### src/rtl/axi4_lite_cfg_pkg.sv
// axi4_lite_cfg_pkg: shared states, response codes, entry layout and the fixed configuration table
package axi4_lite_cfg_pkg;
  typedef enum logic [3:0] {
    S_IDLE, S_FETCH, S_WR_REQ, S_WR_RESP, S_RD_REQ, S_RD_RESP, S_NEXT, S_DONE, S_ERROR
  } state_t;
  localparam logic [1:0] RESP_OKAY = 2'b00;
  localparam int ENTRY_ADDR_W = 8;
  localparam int ENTRY_DATA_W = 32;
  localparam int ENTRY_STRB_W = 4;
  localparam int TABLE_LEN = 8;
  typedef struct packed {
    logic [ENTRY_ADDR_W-1:0] addr;
    logic [ENTRY_DATA_W-1:0] data;
    logic [ENTRY_STRB_W-1:0] strb;
  } cfg_entry_t;
  localparam cfg_entry_t CFG_TABLE [TABLE_LEN] = '{
    '{addr: 8'h00, data: 32'h0000_0001, strb: 4'b1111},
    '{addr: 8'h04, data: 32'hA5A5_1234, strb: 4'b0011},
    '{addr: 8'h08, data: 32'hDEAD_BEEF, strb: 4'b1111},
    '{addr: 8'h0C, data: 32'h1234_5678, strb: 4'b1100},
    '{addr: 8'h10, data: 32'hCAFE_F00D, strb: 4'b1111},
    '{addr: 8'h14, data: 32'h0000_00FF, strb: 4'b0001},
    '{addr: 8'h18, data: 32'h8000_0000, strb: 4'b1000},
    '{addr: 8'h1C, data: 32'h5555_AAAA, strb: 4'b1111}
  };
  function automatic logic [31:0] strb_mask(input logic [3:0] strb);
    return {{8{strb[3]}}, {8{strb[2]}}, {8{strb[1]}}, {8{strb[0]}}};
  endfunction
endpackage

### src/rtl/axi4_lite_cfg_rom.sv
// axi4_lite_cfg_rom: combinational table lookup, entries past the table read as all zeros
module axi4_lite_cfg_rom
  import axi4_lite_cfg_pkg::*;
(
  input  logic [3:0]              idx,
  output logic [ENTRY_ADDR_W-1:0] addr,
  output logic [ENTRY_DATA_W-1:0] data,
  output logic [ENTRY_STRB_W-1:0] strb
);
  assign {addr, data, strb} = idx[3] ? '0 : CFG_TABLE[idx[2:0]];
endmodule

### src/rtl/axi4_lite_cfg_seq.sv
// axi4_lite_cfg_seq: AXI4-Lite master replaying a fixed write table; define AXI4_LITE_CFG_SEQ_VERIFY_EN for read-back compare
module axi4_lite_cfg_seq
  import axi4_lite_cfg_pkg::*;
#(
  parameter int ADDR_BITS      = 8,
  parameter int NUM_ENTRIES    = 8,
  parameter int AUTO_START     = 1,
  parameter int TIMEOUT_CYCLES = 255
) (
  input  logic                 clk,
  input  logic                 rst,
  input  logic                 start,
  output logic                 busy,
  output logic                 done,
  output logic                 error,
  output logic [3:0]           err_index,
  output logic [ADDR_BITS-1:0] m_axi_awaddr,
  output logic                 m_axi_awvalid,
  input  logic                 m_axi_awready,
  output logic [31:0]          m_axi_wdata,
  output logic [3:0]           m_axi_wstrb,
  output logic                 m_axi_wvalid,
  input  logic                 m_axi_wready,
  input  logic [1:0]           m_axi_bresp,
  input  logic                 m_axi_bvalid,
  output logic                 m_axi_bready,
  output logic [ADDR_BITS-1:0] m_axi_araddr,
  output logic                 m_axi_arvalid,
  input  logic                 m_axi_arready,
  input  logic [31:0]          m_axi_rdata,
  input  logic [1:0]           m_axi_rresp,
  input  logic                 m_axi_rvalid,
  output logic                 m_axi_rready
);
  state_t state;
  logic [3:0] idx;
  logic [7:0] wait_cnt;
  logic aw_done, w_done, auto_pend, to_hit, aw_fire, w_fire;
  logic [ENTRY_ADDR_W-1:0] rom_addr;
  logic [ENTRY_DATA_W-1:0] rom_data;
  logic [ENTRY_STRB_W-1:0] rom_strb;
  axi4_lite_cfg_rom u_rom (.idx(idx), .addr(rom_addr), .data(rom_data), .strb(rom_strb));
  assign to_hit  = wait_cnt == 8'(TIMEOUT_CYCLES - 1);
  assign aw_fire = m_axi_awvalid & m_axi_awready;
  assign w_fire  = m_axi_wvalid & m_axi_wready;
`ifdef AXI4_LITE_CFG_SEQ_VERIFY_EN
  logic rd_bad;
  assign rd_bad = m_axi_rresp != RESP_OKAY ||
                  ((m_axi_rdata ^ m_axi_wdata) & strb_mask(m_axi_wstrb)) != '0;
`else
  logic unused_rd;
  assign m_axi_araddr  = '0;
  assign m_axi_arvalid = 1'b0;
  assign m_axi_rready  = 1'b0;
  assign unused_rd     = ^{m_axi_arready, m_axi_rdata, m_axi_rresp, m_axi_rvalid};
`endif
  always_ff @(posedge clk) begin
    if (rst) begin
      state         <= S_IDLE;
      idx           <= '0;
      wait_cnt      <= '0;
      aw_done       <= 1'b0;
      w_done        <= 1'b0;
      auto_pend     <= AUTO_START != 0;
      busy          <= 1'b0;
      done          <= 1'b0;
      error         <= 1'b0;
      err_index     <= '0;
      m_axi_awaddr  <= '0;
      m_axi_awvalid <= 1'b0;
      m_axi_wdata   <= '0;
      m_axi_wstrb   <= '0;
      m_axi_wvalid  <= 1'b0;
      m_axi_bready  <= 1'b0;
`ifdef AXI4_LITE_CFG_SEQ_VERIFY_EN
      m_axi_araddr  <= '0;
      m_axi_arvalid <= 1'b0;
      m_axi_rready  <= 1'b0;
`endif
    end else begin
      wait_cnt <= '0;
      case (state)
        S_IDLE, S_DONE, S_ERROR: begin
          if (start || auto_pend) begin
            state     <= S_FETCH;
            idx       <= '0;
            busy      <= 1'b1;
            done      <= 1'b0;
            error     <= 1'b0;
            err_index <= '0;
            auto_pend <= 1'b0;
          end
        end
        S_FETCH: begin
          m_axi_awaddr  <= ADDR_BITS'(rom_addr);
          m_axi_wdata   <= rom_data;
          m_axi_wstrb   <= rom_strb;
          m_axi_awvalid <= 1'b1;
          m_axi_wvalid  <= 1'b1;
          aw_done       <= 1'b0;
          w_done        <= 1'b0;
          state         <= S_WR_REQ;
        end
        S_WR_REQ: begin
          m_axi_awvalid <= m_axi_awvalid & ~m_axi_awready & ~to_hit;
          m_axi_wvalid  <= m_axi_wvalid & ~m_axi_wready & ~to_hit;
          aw_done       <= aw_done | aw_fire;
          w_done        <= w_done | w_fire;
          if ((aw_done | aw_fire) && (w_done | w_fire)) begin
            state        <= S_WR_RESP;
            m_axi_bready <= 1'b1;
          end else if (to_hit) begin
            state     <= S_ERROR;
            error     <= 1'b1;
            err_index <= idx;
            busy      <= 1'b0;
          end else begin
            wait_cnt <= wait_cnt + 8'd1;
          end
        end
        S_WR_RESP: begin
          if (m_axi_bvalid) begin
            m_axi_bready <= 1'b0;
            if (m_axi_bresp != RESP_OKAY) begin
              state     <= S_ERROR;
              error     <= 1'b1;
              err_index <= idx;
              busy      <= 1'b0;
            end else begin
`ifdef AXI4_LITE_CFG_SEQ_VERIFY_EN
              state         <= S_RD_REQ;
              m_axi_araddr  <= m_axi_awaddr;
              m_axi_arvalid <= 1'b1;
`else
              state <= S_NEXT;
`endif
            end
          end else if (to_hit) begin
            m_axi_bready <= 1'b0;
            state        <= S_ERROR;
            error        <= 1'b1;
            err_index    <= idx;
            busy         <= 1'b0;
          end else begin
            wait_cnt <= wait_cnt + 8'd1;
          end
        end
`ifdef AXI4_LITE_CFG_SEQ_VERIFY_EN
        S_RD_REQ: begin
          if (m_axi_arready) begin
            m_axi_arvalid <= 1'b0;
            m_axi_rready  <= 1'b1;
            state         <= S_RD_RESP;
          end else if (to_hit) begin
            m_axi_arvalid <= 1'b0;
            state         <= S_ERROR;
            error         <= 1'b1;
            err_index     <= idx;
            busy          <= 1'b0;
          end else begin
            wait_cnt <= wait_cnt + 8'd1;
          end
        end
        S_RD_RESP: begin
          if (m_axi_rvalid) begin
            m_axi_rready <= 1'b0;
            if (rd_bad) begin
              state     <= S_ERROR;
              error     <= 1'b1;
              err_index <= idx;
              busy      <= 1'b0;
            end else begin
              state <= S_NEXT;
            end
          end else if (to_hit) begin
            m_axi_rready <= 1'b0;
            state        <= S_ERROR;
            error        <= 1'b1;
            err_index    <= idx;
            busy         <= 1'b0;
          end else begin
            wait_cnt <= wait_cnt + 8'd1;
          end
        end
`endif
        S_NEXT: begin
          if (idx == 4'(NUM_ENTRIES - 1)) begin
            state <= S_DONE;
            done  <= 1'b1;
            busy  <= 1'b0;
          end else begin
            idx   <= idx + 4'd1;
            state <= S_FETCH;
          end
        end
        default: state <= S_IDLE;
      endcase
    end
  end
endmodule

### config.mk
export PLATFORM = ihp-sg13g2
export DESIGN_NAME = axi4_lite_cfg_seq
export DESIGN_NICKNAME = d
export VERILOG_FILES = /design/src/rtl/axi4_lite_cfg_pkg.sv /design/src/rtl/axi4_lite_cfg_rom.sv /design/src/rtl/axi4_lite_cfg_seq.sv
export SDC_FILE = /design/constraint.sdc
export NUM_CORES = 1
export LEC_CHECK = 0
export BUFFER_PORTS_ARGS = -buffer_cell sg13g2_buf_2
export CAP_MARGIN = 5
export CORE_ASPECT_RATIO = 0.5
export CORE_MARGIN = 17
export CORE_UTILIZATION = 24
export DETAILED_ROUTE_END_ITERATION = 6
export SETUP_SLACK_MARGIN = 0.3
export SLEW_MARGIN = 20
export SYNTH_ARGS = -nofsm -noshare
export SYNTH_HDL_FRONTEND = slang
export SYNTH_HIERARCHICAL = 1
export SYNTH_SLANG_ARGS = --single-unit
### constraint.sdc
create_clock -name clk -period 1 [get_ports clk]
set_input_delay 0.1 -clock clk [delete_from_list [all_inputs] [get_ports clk]]
set_output_delay 0.1 -clock clk [all_outputs]
set_load 0.01 [all_outputs]
==> Yosys cells after proc, flatten, opt, wreduce, memory -nomap -nowiden <==
Memory sizes are Yosys's and may differ from the RTL's.
Cells that the tools add are included.
{ "totals": {"ff_bits": 73, "mem_bits_ro": 352, "input_bits": 44, "memories": 1} }
{ "memory_table": {"columns": ["name", "words", "width", "rd", "rd_ports_with_merged_regs", "wr", "line", "text"], "rows": [
  ["(name not given)", 8, 44, 1, 0, 0, "axi4_lite_cfg_rom.sv:10", "assign {addr, data, strb} = idx[3] ? '0 : CFG_TABLE[idx[2:0]];"]
]} }
{ "op_classes": {"addsub": 2, "order_cmp": 1, "n_eq_ne": 15, "mux": 45, "bitwise_logic": 12, "n_reduce_logical": 16} }
{ "op_table": {"columns": ["op", "count"], "rows": [
  ["two-way mux 44 bit", 3],
  ["two-way mux 4 bit", 11],
  ["two-way mux 8 bit", 3],
  ["one-hot mux 4 bit (5 select lines)", 1],
  ["one-hot mux 8 bit (2 select lines)", 1],
  ["two-way mux 1 bit", 15],
  ["equality test 4 x 3 -> 1 bit, second input constant", 3],
  ["one-hot mux 1 bit (2 select lines)", 6],
  ["one-hot mux 4 bit (3 select lines)", 1],
  ["!= test 2 bit, second input constant", 5],
  ["AND reduction 3 bit", 3],
  ["adder 8 x 1 -> 8 bit, second input constant", 1],
  ["equality test 4 x 2 -> 1 bit, second input constant", 2],
  ["equality test 8 bit, second input constant", 1],
  ["one-hot mux 4 bit (2 select lines)", 1],
  ["nonzero test 2 bit", 4],
  ["AND 1 bit", 6],
  ["!= test 3 bit, second input constant", 2],
  ["AND reduction 5 bit", 1],
  ["adder 4 x 1 -> 4 bit, second input constant", 1],
  ["equality test 4 x 1 -> 1 bit, second input constant", 1],
  ["equality test 4 bit, second input constant", 1],
  ["greater-or-equal comparator 4 bit, second input constant", 1],
  ["zero test 4 bit", 1],
  ["13 further kinds", 16]
]} }

==> Longest topological paths before layout <==
Gate-level depths: netlist of run 1.
{ "depth": {"ltp_word": 5, "depth_mapped": 7, "ltp_nobuf": 5} }

==> Modules after synthesis <==
The synthesis of run 1 kept the hierarchy.
{ "by_module_without_submodules": {"columns": ["module", "instances", "cells_each", "area_per_inst_um2", "seq_area_each_um2"], "rows": [
  ["axi4_lite_cfg_seq", 1, 375, 6147.1, 3576.2],
  ["axi4_lite_cfg_rom", 1, 82, 758.4, 0.0]
]} }

==> Worst setup path after synthesis of run 1 <==
Ideal clock, no wire load.
{ "synth_path": {"path_type": "reg-to-reg", "start": "reg state[2]", "end": "reg err_index[1]", "setup_ns": 0.123, "t_arrival_ns": 0.993, "required_ns": 0.877, "setup_slack_ns": -0.116, "path_stages_with_launch": 7, "path_buffers": 1, "period_less_slack_ns": 1.116, "cell_sequence": "dfrbpq_1 > and2_2 > a21o_1 > a221oi_1 > buf_2 > and4_2 > o21ai_1"} }
{ "synth_between": {"elab_chain_len": 4, "elab_cells_between_ends": 12, "classes_between": "eq/ne (7); mux (1); reduce/logical (4)"} }
{ "synth_lines": {"columns": ["element", "line", "text"], "rows": [
  ["start, declared", "axi4_lite_cfg_seq.sv:35", "state_t state;"],
  ["start signal, assigned", "axi4_lite_cfg_seq.sv:59", "state <= S_IDLE;"],
  ["start signal, assigned", "axi4_lite_cfg_seq.sv:85", "state <= S_FETCH;"],
  ["start signal, assigned", "axi4_lite_cfg_seq.sv:102", "state <= S_WR_REQ;"],
  ["equality test 4 x 3 -> 1 bit (tied with other cells)", "axi4_lite_cfg_seq.sv:82", "case (state)"],
  ["OR reduction 3 bit", "axi4_lite_cfg_seq.sv:82", null],
  ["!= test 2 bit (no source line) / nonzero test 3 bit (equally long branches)", null, null],
  ["AND reduction 4 bit (no source line)", null, null],
  ["end signal, assigned", "axi4_lite_cfg_seq.sv:115", "err_index <= idx;"],
  ["end signal, assigned", "axi4_lite_cfg_seq.sv:127", "err_index <= idx;"],
  ["end signal, assigned", "axi4_lite_cfg_seq.sv:142", "err_index <= idx;"],
  ["end, declared", "axi4_lite_cfg_seq.sv:16", "output logic [3:0] err_index,"]
]} }
Parallel ways exist; a longest one is shown, timed or not.
A chain may end at the register's enable or synchronous reset.

==> Worst setup path after layout of run 1 <==
{ "layout_path": {"start": "reg state[1]", "end": "reg busy"} }
{ "layout_between": {"elab_chain_len": 4, "elab_cells_between_ends": 14, "classes_between": "eq/ne (9); mux (1); reduce/logical (4)"} }
{ "layout_lines": {"columns": ["element", "line", "text"], "rows": [
  ["equality test 4 x 3 -> 1 bit (tied with other cells)", "axi4_lite_cfg_seq.sv:82", null],
  ["OR reduction 3 bit", "axi4_lite_cfg_seq.sv:82", null],
  ["nonzero test 4 bit (no source line) / != test 2 bit (equally long branches)", null, null],
  ["AND reduction 5 bit (no source line)", null, null],
  ["end signal, assigned", "axi4_lite_cfg_seq.sv:87", "busy <= 1'b1;"],
  ["end signal, assigned", "axi4_lite_cfg_seq.sv:116", "busy <= 1'b0;"],
  ["end signal, assigned", "axi4_lite_cfg_seq.sv:128", "busy <= 1'b0;"],
  ["end, declared", "axi4_lite_cfg_seq.sv:13", "output logic busy,"]
]} }
Parallel ways exist; a longest one is shown, timed or not.

==> results of run 1 <==
## cells in the mapped netlist, types with 5 or more instances
master	instances
dfrbpq_1	73
buf_1	39
o21ai_1	21
xor2_1	6
a21oi_1	73
nor2_1	29
nor3_1	5
nand3_1	13
inv_1	11
nand2_1	115
nor2b_1	8
and3_1	6
nand2b_1	9
and2_1	5
## sequential cells by signal, indices dropped and copies added, names as in the netlist, 4 cells and up
register	count
state	4
m_axi_awaddr	8
wait_cnt	8
idx	4
m_axi_wdata	32
err_index	4
m_axi_wstrb	4
## area by class of cell
cell class | count | area (um^2) | share of cell area (%)
clock inverter | 7 | 38.1 | 0.336
inverter | 12 | 67.1 | 0.592
timing repair buffer | 218 | 2690 | 23.8
tie | 89 | 646 | 5.70
multi-input combinational | 322 | 3440 | 30.3
clock buffer | 25 | 807 | 7.12
sequential | 73 | 3650 | 32.2
## metrics by stage
step                setup slack, ns  std cells  util, %
global placement            -0.0661        657     31.0
CTS                         -0.0796        723     35.9
floorplan                   -0.0615        543        -
global route                 -0.184        746     40.4
detailed placement           -0.139        659     31.1
finish                       -0.126        746     40.4
## layer usage
layer   vias to the layer above  GRT usage [%]  share of wire [%]
Metal5                        -              0                  0
Metal4                        0              0                2.3
Metal3                       81           7.02                 36
Metal2                     1579           13.6                 62
Metal1                     2028              -                  -
## worst paths after layout
kind                            slack (ns)                          from                            to  depth (start not counted)
worst max-delay path                 -0.13         state[1]$_SDFFE_PP0P_             busy$_SDFFE_PP0P_                          6
worst min register to register        0.30  m_axi_awaddr[7]$_SDFFE_PP0P_  m_axi_awaddr[7]$_SDFFE_PP0P_                          2
worst min-delay path                   0.1                  m_axi_wready           w_done$_SDFFE_PP0P_                          4
worst max register to register       -0.13         state[1]$_SDFFE_PP0P_             busy$_SDFFE_PP0P_                          6
## power by group
part | internal, W | switching [W]
combinational | 0.00191 | 0.00145
sequential | 0.00433 | 0.000117
clock | 0.00250 | 0.00107
## tightest hold or removal path: cells and delay by family
family / cells / cell delay (ns)
and+or+nand+nor: 1 / 0.06
buffers and inverters: 2 / 0.13
AOI/OAI and AO/OA: 1 / 0.06
## kinds of logic after synthesis
logic type                count (synthesis)  share of synthesized area (%)
AOI/OAI and AO/OA                       100                           13.5
xor gates and xnor gates                 10                           2.10
buffers and inverters                    59                           6.96
DFF                                      73                           51.8
muxes                                     1                          0.263
other                                     3                          0.315
and+or+nand+nor                         211                           25.1
## what timing repair did
item,4_1_cts,5_1_grt
hold buffers,1,0
setup endpoints to repair,107,116
endpoints found under the hold margin,3,0
pin swaps,9,51
setup buffers,31,23
gates resized for setup,47,168
==> impl_summary.md, run 1 <==
Timing
The final-report max-slew violation count came to 0. Setup violations remaining at the end of the flow were counted as 71. The total negative slack is -4.23 ns.

Setup repair after global routing could not meet its margin everywhere. The clock arrives with 0.0189 ns of skew. Setup slack on the critical path of the routed design comes to -0.126 ns. For the pin with the worst max-slew slack, the measured transition is 0.289 ns. The max-fanout violation count came to 1. The worst relative slew slack is 88.5%. The clock period minus final worst setup slack is 1.13 ns.

The final period utilization is 113%. The count of final hold-check violations is 0. The minimum hold slack is 0.0953 ns.

The achievable frequency is 888 MHz.

Power
The worst-case vdd ir drop is 15000 uV. Dividing total power by cell area gives a power density of 1000 nW/um^2. The post-layout total power is 0.0114 W. The leakage power summed over all cells is 1140 nW.

Finish
The area of all placed cells without fillers is 11300 um^2. The number of antenna diodes in the final layout is 0. The commonest non-fill, non-tap cell in the layout is buf_1. In the layout the commonest cells are buf_1 (115), nand2_2 (73), tiehi (73). Relative to the synthesized area, the layout overhead comes to 64.2%. The layout cell share with drive strength beyond 1 is 42.1%. The number of fill cells in the layout is 1731. The final-stage net count is 777.

Logic synthesis
In the post-synthesis netlist, the biggest area contributors are dfrbpq_1 (52%), nand2_1 (12%), a21oi_1 (9.6%). The number of warnings printed during yosys synthesis is 4. The sequential area share after synthesis is 51.8%. Synthesis inferred 73 register bits. Counting distinct cell types in the post-synthesis netlist gives 36. The synthesized cell area is 6910 um^2. Summed over its instances, the top area cell type makes up 51.8% of the synthesized netlist area.

The flip-flop cell with the highest count after synthesis is dfrbpq_1. The average footprint of a synthesized cell is 15.1 um^2. The count of mapped cells out of synthesis is 457. The cell type contributing the most total cell area after synthesis is dfrbpq_1.

Clock tree
The sink count of the clock tree is 73. The clock-pin slew on the worst setup and hold paths is 0.03 ns. For the worst-skew pair, the clock arrives at the later sink with an insertion delay of 0.30 ns.

The cell sitting at the root of the clock tree is a buf_8. The clock passes through at most 2 buffers. The TritonCTS clock tree is done. The maximum level of the CTS H-tree is 4.

The number of buffers created by CTS is 17.

Critical path
Among all stages on the critical path, the largest delay is contributed by a221oi_1. The biggest cell delay along the critical path is 0.23 ns. The signal on the critical path passes through and2_2, a21o_1, a221oi_1, buf_2, and3_1, a21oi_2. The worst endpoint required time is 1.17 ns.

The maximum net fanout on the critical path is 6. The number of buffers and inverters on the critical path is 1. By startpoint and endpoint, the worst setup path is classified as reg -> reg.

On the critical path the largest part of the delay comes from compound AO/OA/AOI/OAI gates. STA puts the critical path data arrival time at 1.30 ns. The endpoint class of the critical path is a flop. The nature of the critical path startpoint is a flop.

GRT
The first-pass GRT wire length is 24300 um. The initial antenna violation count was 0. The number of global-route vias before repair is 3744. For this run the aggregate overflow at the end of global routing stands at 0. For this run, the total global-route usage over all layers was measured as 4.94%. The pin count of the biggest net entering global routing is 17.

Drt
Using the TritonRoute via totals, the vias-per-cell ratio works out to 4.94. Dividing the detail-routed wire length by the instance count gives 22.0 um. The final layout contains routed wiring with a total length of 16400 um. The first detailed-routing pass took 4 iterations. The detailed router put a total of 10100 um of wire on Metal2.

The DRC violation total after the first TritonRoute iteration is 130. After detailed routing, the Metal4 layer carries 374 um of wire. In the routed design, unresolved DRC markers number 0. The routed length on Metal3 is 5900 um. Across all layers, the routed design uses 3688 vias. The number of routed nets with antenna violations is 0.

Placement
The congestion estimate from routability-driven global placement came to 0.469. The placed wire-length estimate is 11700 um. The number of port buffers is 61.

The placement-stage cell area is 8720 um^2.

Floorplanning
In this run the vertical extent of the chip is 154 um. The area enclosed by the die boundary is 42200 um^2. The row count is 31.

The initial core utilization is 24.6%. The area of the core region is 28100 um^2. The number of tapcells is 0. Measured along the x axis, the die boundary spans 274 um.

The count of boundary I/O pins is 108.

Min path
In this run the worst hold path is classified as in -> reg.

Status
The flow ran to the end, but the final reports show violations. The checks that failed: max-fanout violations, negative setup slack.

Flow run
The count of maximum capacitance violations is 0.
(Power assumes the default switching activity.)
==> run 2: changes to the inputs <==
- PLACE_DENSITY: default -> 0.53
==> impl_summary.md, run 2 (same netlist as run 1, synthesis figures left out) <==
Finish
The register with the most flip-flops in the layout has 32 of them. Leaving out fill and tap cells, the most frequent cells in the layout are buf_1 (137), tiehi (73), nand2_2 (71). Once layout is done, the placed cells without fillers occupy 11700 um^2. The net count of the finished layout is 806. In the final layout, the multi-input gates occupy 3430 um^2. Compared with the post-synthesis result, the final layout area differs by 69.8%. The commonest non-fill, non-tap cell in the layout is buf_1. The number of antenna diodes in the final layout is 0. The layout cell share with drive strength beyond 1 is 42.1%. Across the whole layout, storage elements account for 3660 um^2. The largest registers in the layout are m_axi_wdata x32, m_axi_awaddr x8, wait_cnt x8. More flip-flops sit in one register than any other, and that register is m_axi_wdata. The number of fill cells in the layout is 1743.

GRT
The first global-routing pass estimated 25300 um of wire. The pin count of the biggest net entering global routing is 17. The number of global-route vias before repair is 3993. Summed over all layers, the global routing overflow is 0. The initial antenna violation count was 0. Across every metal layer, demand over resource in global routing totals 5.05%.

Flow run
The count of maximum capacitance violations is 0.

Placement
Summed over all nets, the half-perimeter wirelength after detailed placement is 11800 um. Summing all placed instances gives a cell area of 8850 um^2. Before CTS, the worst setup slack after placement is -0.124 ns.

The number of port buffers is 61. The congestion estimate from routability-driven global placement came to 0.482.

Drt
After detailed routing, the average wire length per cell comes to 21.2 um. Wires add up to 16400 um. The first-pass detailed-route iteration total is 4.

The routed design uses 322 um of Metal4 wire. The count of nets left with antenna violations once routing finished came out at 0. Summed over all nets, wire length on Metal3 after detailed routing comes to 6280 um. For this block, the initial DRC count from the detailed router was 121. For this block, the via count after detailed routing is 3809. The residual DRC count is 0.

The via-per-instance ratio is 4.91. The wire length on Metal2 is 9780 um.

Clock tree
The clock drives 73 sinks. The maximum level of the CTS H-tree is 4. In this run the clock root is driven by a buf_8. The number of buffers created by CTS is 17. The clock-pin slew on the worst setup and hold paths is 0.03 ns. The maximum buffer depth of the clock tree is 2.

The later pin in the worst-skew pair is clocked with a latency of 0.30 ns. The TritonCTS clock tree is done.

Floorplanning
The floorplan step set the die width to 274 um. In this run the count of I/O pins placed on the die edge is 108. The die span in y is 154 um. The area of the core region is 28100 um^2. Once the floorplan was initialized, standard cells occupied 24.6% of the core.

The die covers 42200 um^2. For this floorplan the total number of well-tap instances is 0. After floorplanning, the core was divided into 31 placement rows.

Critical path
The category of the critical setup timing path is reg -> reg. At the worst endpoint, the arrival time is 1.29 ns. The endpoint class of the critical path is a flop. The worst endpoint required time is 1.16 ns. The maximum net fanout on the critical path is 5. The nature of the critical path startpoint is a flop.

Power
The power dissipated by switching net loads is 0.00265 W. The power density over the cells is 991 nW/um^2. The switching power as a share of total power is 22.8%. The internal power contribution is 0.00897 W. Summed over all cells, the static leakage comes to 1110 nW. The worst-case vdd ir drop is 15100 uV. Sequential cells account for 38.2% of the total power. In this run, the clock network consumes 30.5% of the power. Combinational logic is responsible for 31.3% of the overall power.

Timing
The final period utilization is 114%. The max-fanout violation count is 1. The post-route worst setup slack is -0.137 ns.

The count of final hold-check violations was 0. Subtracting the final worst setup slack from the clock period gives 1.14 ns. The total negative slack is -5.43 ns.

The worst relative slew slack is 90.6%. Hold is met by 0.0800 ns. Static timing analysis puts the maximum clock frequency at 880 MHz. Setup violations remaining at the end of the flow were counted as 70. The transition time at the pin with the least slew margin is 0.235 ns. The maximum clock skew at final layout is 0.00923 ns. The final-report max-slew violation count was 0. Setup repair after global routing could not meet its margin everywhere.

Status
The run finished, with violations left. The final reports fail on max-fanout violations, negative setup slack.

Min path
The min-delay analysis places its worst path in the category in -> reg.
-- run 2: per-layer routing --
layer / vias to the layer above / share of wire [%] / global-route usage, %
Metal1: 2081 / - / -
Metal2: 1664 / 60 / 13.5
Metal3: 62 / 38 / 7.38
Metal4: 2 / 2.0 / 0.104
Metal5: - / 0.26 / 0
-- run 2: path summary, 6_finish.rpt --
| check | startpoint | to | depth (start not counted) | slack, ns |
|---|---|---|---|---|
| max | state[0]$_SDFFE_PP0P_ | err_index[3]$_SDFFE_PP0P_ | 7 | -0.14 |
| max reg2reg | state[0]$_SDFFE_PP0P_ | err_index[3]$_SDFFE_PP0P_ | 7 | -0.14 |
| min reg2reg | m_axi_wdata[12]$_SDFFE_PP0P_ | m_axi_wdata[12]$_SDFFE_PP0P_ | 2 | 0.29 |
| min | m_axi_awready | aw_done$_SDFFE_PP0P_ | 4 | 0.08 |
-- run 2: power by group through the flow --
stage          Combinational (W)  Clock [W]  Sequential [W]
6_report                 0.00363    0.00355         0.00445
4_1_cts                  0.00319    0.00363         0.00443
2_1_floorplan            0.00134          0         0.00449
5_1_grt                  0.00389    0.00376         0.00446
3_5_place_dp             0.00194          0         0.00445
3_3_place_gp             0.00194          0         0.00444
-- run 2: final cells by class --
| class | count | share of cell area [%] |
|---|---|---|
| clock inverters | 7 | 0.325 |
| inverters | 12 | 0.572 |
| repair buffers | 247 | 26.3 |
| multi-input cells | 322 | 29.2 |
| tie cells | 89 | 5.51 |
| clock buffers | 25 | 6.89 |
| flip-flops and latches | 73 | 31.2 |
-- run 2: stage by stage --
stage / power, W / utilization (%) / std cells
2_1_floorplan: 0.00583 / - / 543
3_3_place_gp: 0.00638 / 31.5 / 673
3_5_place_dp: 0.00639 / 31.5 / 675
4_1_cts: 0.0112 / 39.3 / 750
5_1_grt: 0.0121 / 41.8 / 775
6_report: 0.0116 / 41.8 / 775
-- run 2: timing repair --
| action | 4_1_cts | 5_1_grt |
|---|---|---|
| setup endpoints to repair | 105 | 123 |
| hold buffers | 1 | 0 |
| resized for setup | 157 | 79 |
| hold endpoints to repair | 3 | 0 |
| setup buffers | 42 | 25 |
| pin swaps | 57 | 23 |
| cloned | 0 | 0 |
-- run 2: worst max-delay path, cell delays in order, from the launching register on --
cell	delay [ns]
dfrbpq_2	0.20
nor2b_2	0.10
a21o_1	0.12
a221oi_1	0.22
buf_2	0.15
buf_2	0.08
nand3_1	0.08
o21ai_1	0.05
==> run 3: changes to the inputs <==
- MAX_ROUTING_LAYER: default -> Metal4
==> impl_summary.md, run 3 (same netlist as run 1, synthesis figures left out) <==
Drt
The number of vias after detailed routing is 3779. The via-per-instance ratio is 4.87. In the routed design, unresolved DRC markers number 0. The routed wire length is 16400 um. The detailed router finished its first iteration with 101 violations.

The number of routed nets with antenna violations is 0. After detailed routing, the average wire length per cell comes to 21.2 um. The first TritonRoute pass finished after 4 iterations.

Finish
The core utilization of the finished layout is 41.8%. The register with the most flip-flops is m_axi_wdata. The layout cell share with drive strength beyond 1 is 42.0%.

The post-synthesis to final-layout area growth is 69.9%. The flip-flop count of the largest register after layout is 32. In the final layout, the registers with the most flip-flops are m_axi_wdata x32, m_axi_awaddr x8, wait_cnt x8. The total inserted antenna cells is 0. The commonest non-fill, non-tap cell in the layout is buf_1. In the layout the commonest cells are buf_1 (138), tiehi (73), nand2_2 (71). The final layout contains 807 nets.

Floorplanning
The initial core utilization is 24.6%. The count of boundary I/O pins is 108. The horizontal die dimension is 274 um. The die is 154 um tall. The area of the core region is 28100 um^2.

The number of tapcells is 0. The floorplan step defined a die boundary enclosing 42200 um^2. The row count is 31.

Timing
The achievable frequency is 872 MHz. The worst path in the final design needs a cycle of 1.15 ns, including I/O delays and setup. The count of final hold-check violations is 0. Setup repair after global routing could not meet its margin everywhere. For the final database, setup skew stands at 0.00955 ns.

At the pin with the least slew margin, the transition time is 0.240 ns. The worst relative slew slack is 90.4%. The final-report max-slew violation count is 0. Setup violations remaining at the end of the flow were counted as 70. The worst path uses 115% of the clock period.

The max-fanout violation count is 1. In the post-route analysis, the smallest setup slack over all paths is -0.147 ns.

GRT
The first-pass GRT wire length is 25400 um. The number of global-route vias before repair is 4013. Metal2 is the most crowded layer.

The Metal4 track demand over resource is 0.104%. The total routing resource utilization after global routing is 7.03%. The pin count of the biggest net entering global routing is 17. In the global route stage, Metal2 resource usage came out at 13.5%.

The Metal3 track demand over resource is 7.38%. The initial antenna violation count is 0. Summed over all layers, the global routing overflow is 0.

Placement
After legalization and detailed placement, the total HPWL measured 11800 um. The weighted congestion reported at the end of routability-driven placement is 0.595. The number of port buffers is 61.

Power
The leakage power summed over all cells is 1110 nW. The power density over the cells is 991 nW/um^2. The post-layout total power is 0.0116 W. VDD sags by at most 15100 uV.

Status
The flow ran to the end, but the final reports show violations. The checks that failed: max-fanout violations, negative setup slack.

Clock tree
The longest clock path from root to sink contains 2 buffers. The number of buffers created by CTS is 17. The cell sitting at the root of the clock tree is a buf_8. The H-tree was split into 4 levels.

The sink count of the clock tree is 73. The clock-pin slew on the worst setup and hold paths is 0.03 ns. TritonCTS built the clock tree. Clock latency on the worst-skew pair, taken at its later pin, is 0.30 ns.

Min path
Along the worst hold path, the cell count comes to 4. The type of the worst min-delay path is in -> reg.

Critical path
Counting cells, the worst reg-to-reg path comes to 7. The worst endpoint required time is 1.16 ns. Along the worst path, the maximum fanout reaches 5.

The nature of the critical path startpoint is a flop. The worst setup path is of the reg -> reg kind. The endpoint class of the critical path is a flop.

The data arrival time at the worst-slack endpoint is 1.30 ns.

Flow run
Across the run, the number of max-cap violations was 0.
[run 3: changes by cell type in the layout (fill, tap and decap cells not counted)]
cell | before | now
buf_1 | 137 | 138
[run 3: layout make-up]
| type | instances | area [um^2] |
|---|---|---|
| Clock buffer | 25 | 807 |
| Tie cell | 89 | 646 |
| Fill cell | 1746 | 16300 |
| Timing Repair Buffer | 248 | 3090 |
| Multi-Input combinational cell | 322 | 3430 |
| Sequential cell | 73 | 3660 |
| Clock inverter | 7 | 38.1 |
| Inverter | 12 | 67.1 |
[run 3: final timing paths]
kind / slack [ns] / start / end
worst max-delay path: -0.15 / state[2]$_SDFFE_PP0P_ / busy$_SDFFE_PP0P_
worst min-delay path: 0.08 / m_axi_awready / aw_done$_SDFFE_PP0P_
worst max register to register: -0.15 / state[2]$_SDFFE_PP0P_ / busy$_SDFFE_PP0P_
worst min register to register: 0.29 / m_axi_wdata[12]$_SDFFE_PP0P_ / m_axi_wdata[12]$_SDFFE_PP0P_
[run 3: worst max-delay path: stages, from the launching register on]
cell      delay [ns]
dfrbpq_2        0.20
buf_2           0.09
or2_1           0.12
nor4_2          0.18
a221oi_1        0.11
buf_1           0.14
and3_1          0.09
a21oi_1         0.09
[run 3: repair_timing]
action / CTS / global route
hold buffers: 1 / 0
endpoints found under the setup margin: 105 / 123
setup buffers: 42 / 26
resized for setup: 157 / 79
gates cloned: 0 / 0
pin swaps: 57 / 23
hold endpoints to repair: 3 / 0
[run 3: report_power, final]
part           internal [W]  switching [W]
sequential          0.00433       0.000112
clock               0.00250        0.00104
combinational       0.00214        0.00150
[run 3: stage by stage]
stage / instance area, um^2 / setup TNS [ns] / instances / hold WS [ns] / worst slack (ns)
finish: 11700 / -6.08 / 776 / 0.0790 / -0.147
global route: 11700 / -9.75 / 776 / 0.0819 / -0.218
CTS: 11000 / -4.31 / 750 / 0.0748 / -0.127
detailed placement: 8850 / -4.88 / 675 / 0.285 / -0.124
global placement: 8830 / -3.30 / 673 / 0.280 / -0.0983
floorplan: 7890 / -0.246 / 543 / 0.218 / -0.0615
[run 3: per-layer routing]
| layer | routed length (um) | part of all wire, % |
|---|---|---|
| Metal3 | 6360 | 39 |
| Metal4 | 137 | 0.83 |
| Metal2 | 9930 | 60 |
| Metal5 | 0 | 0 |
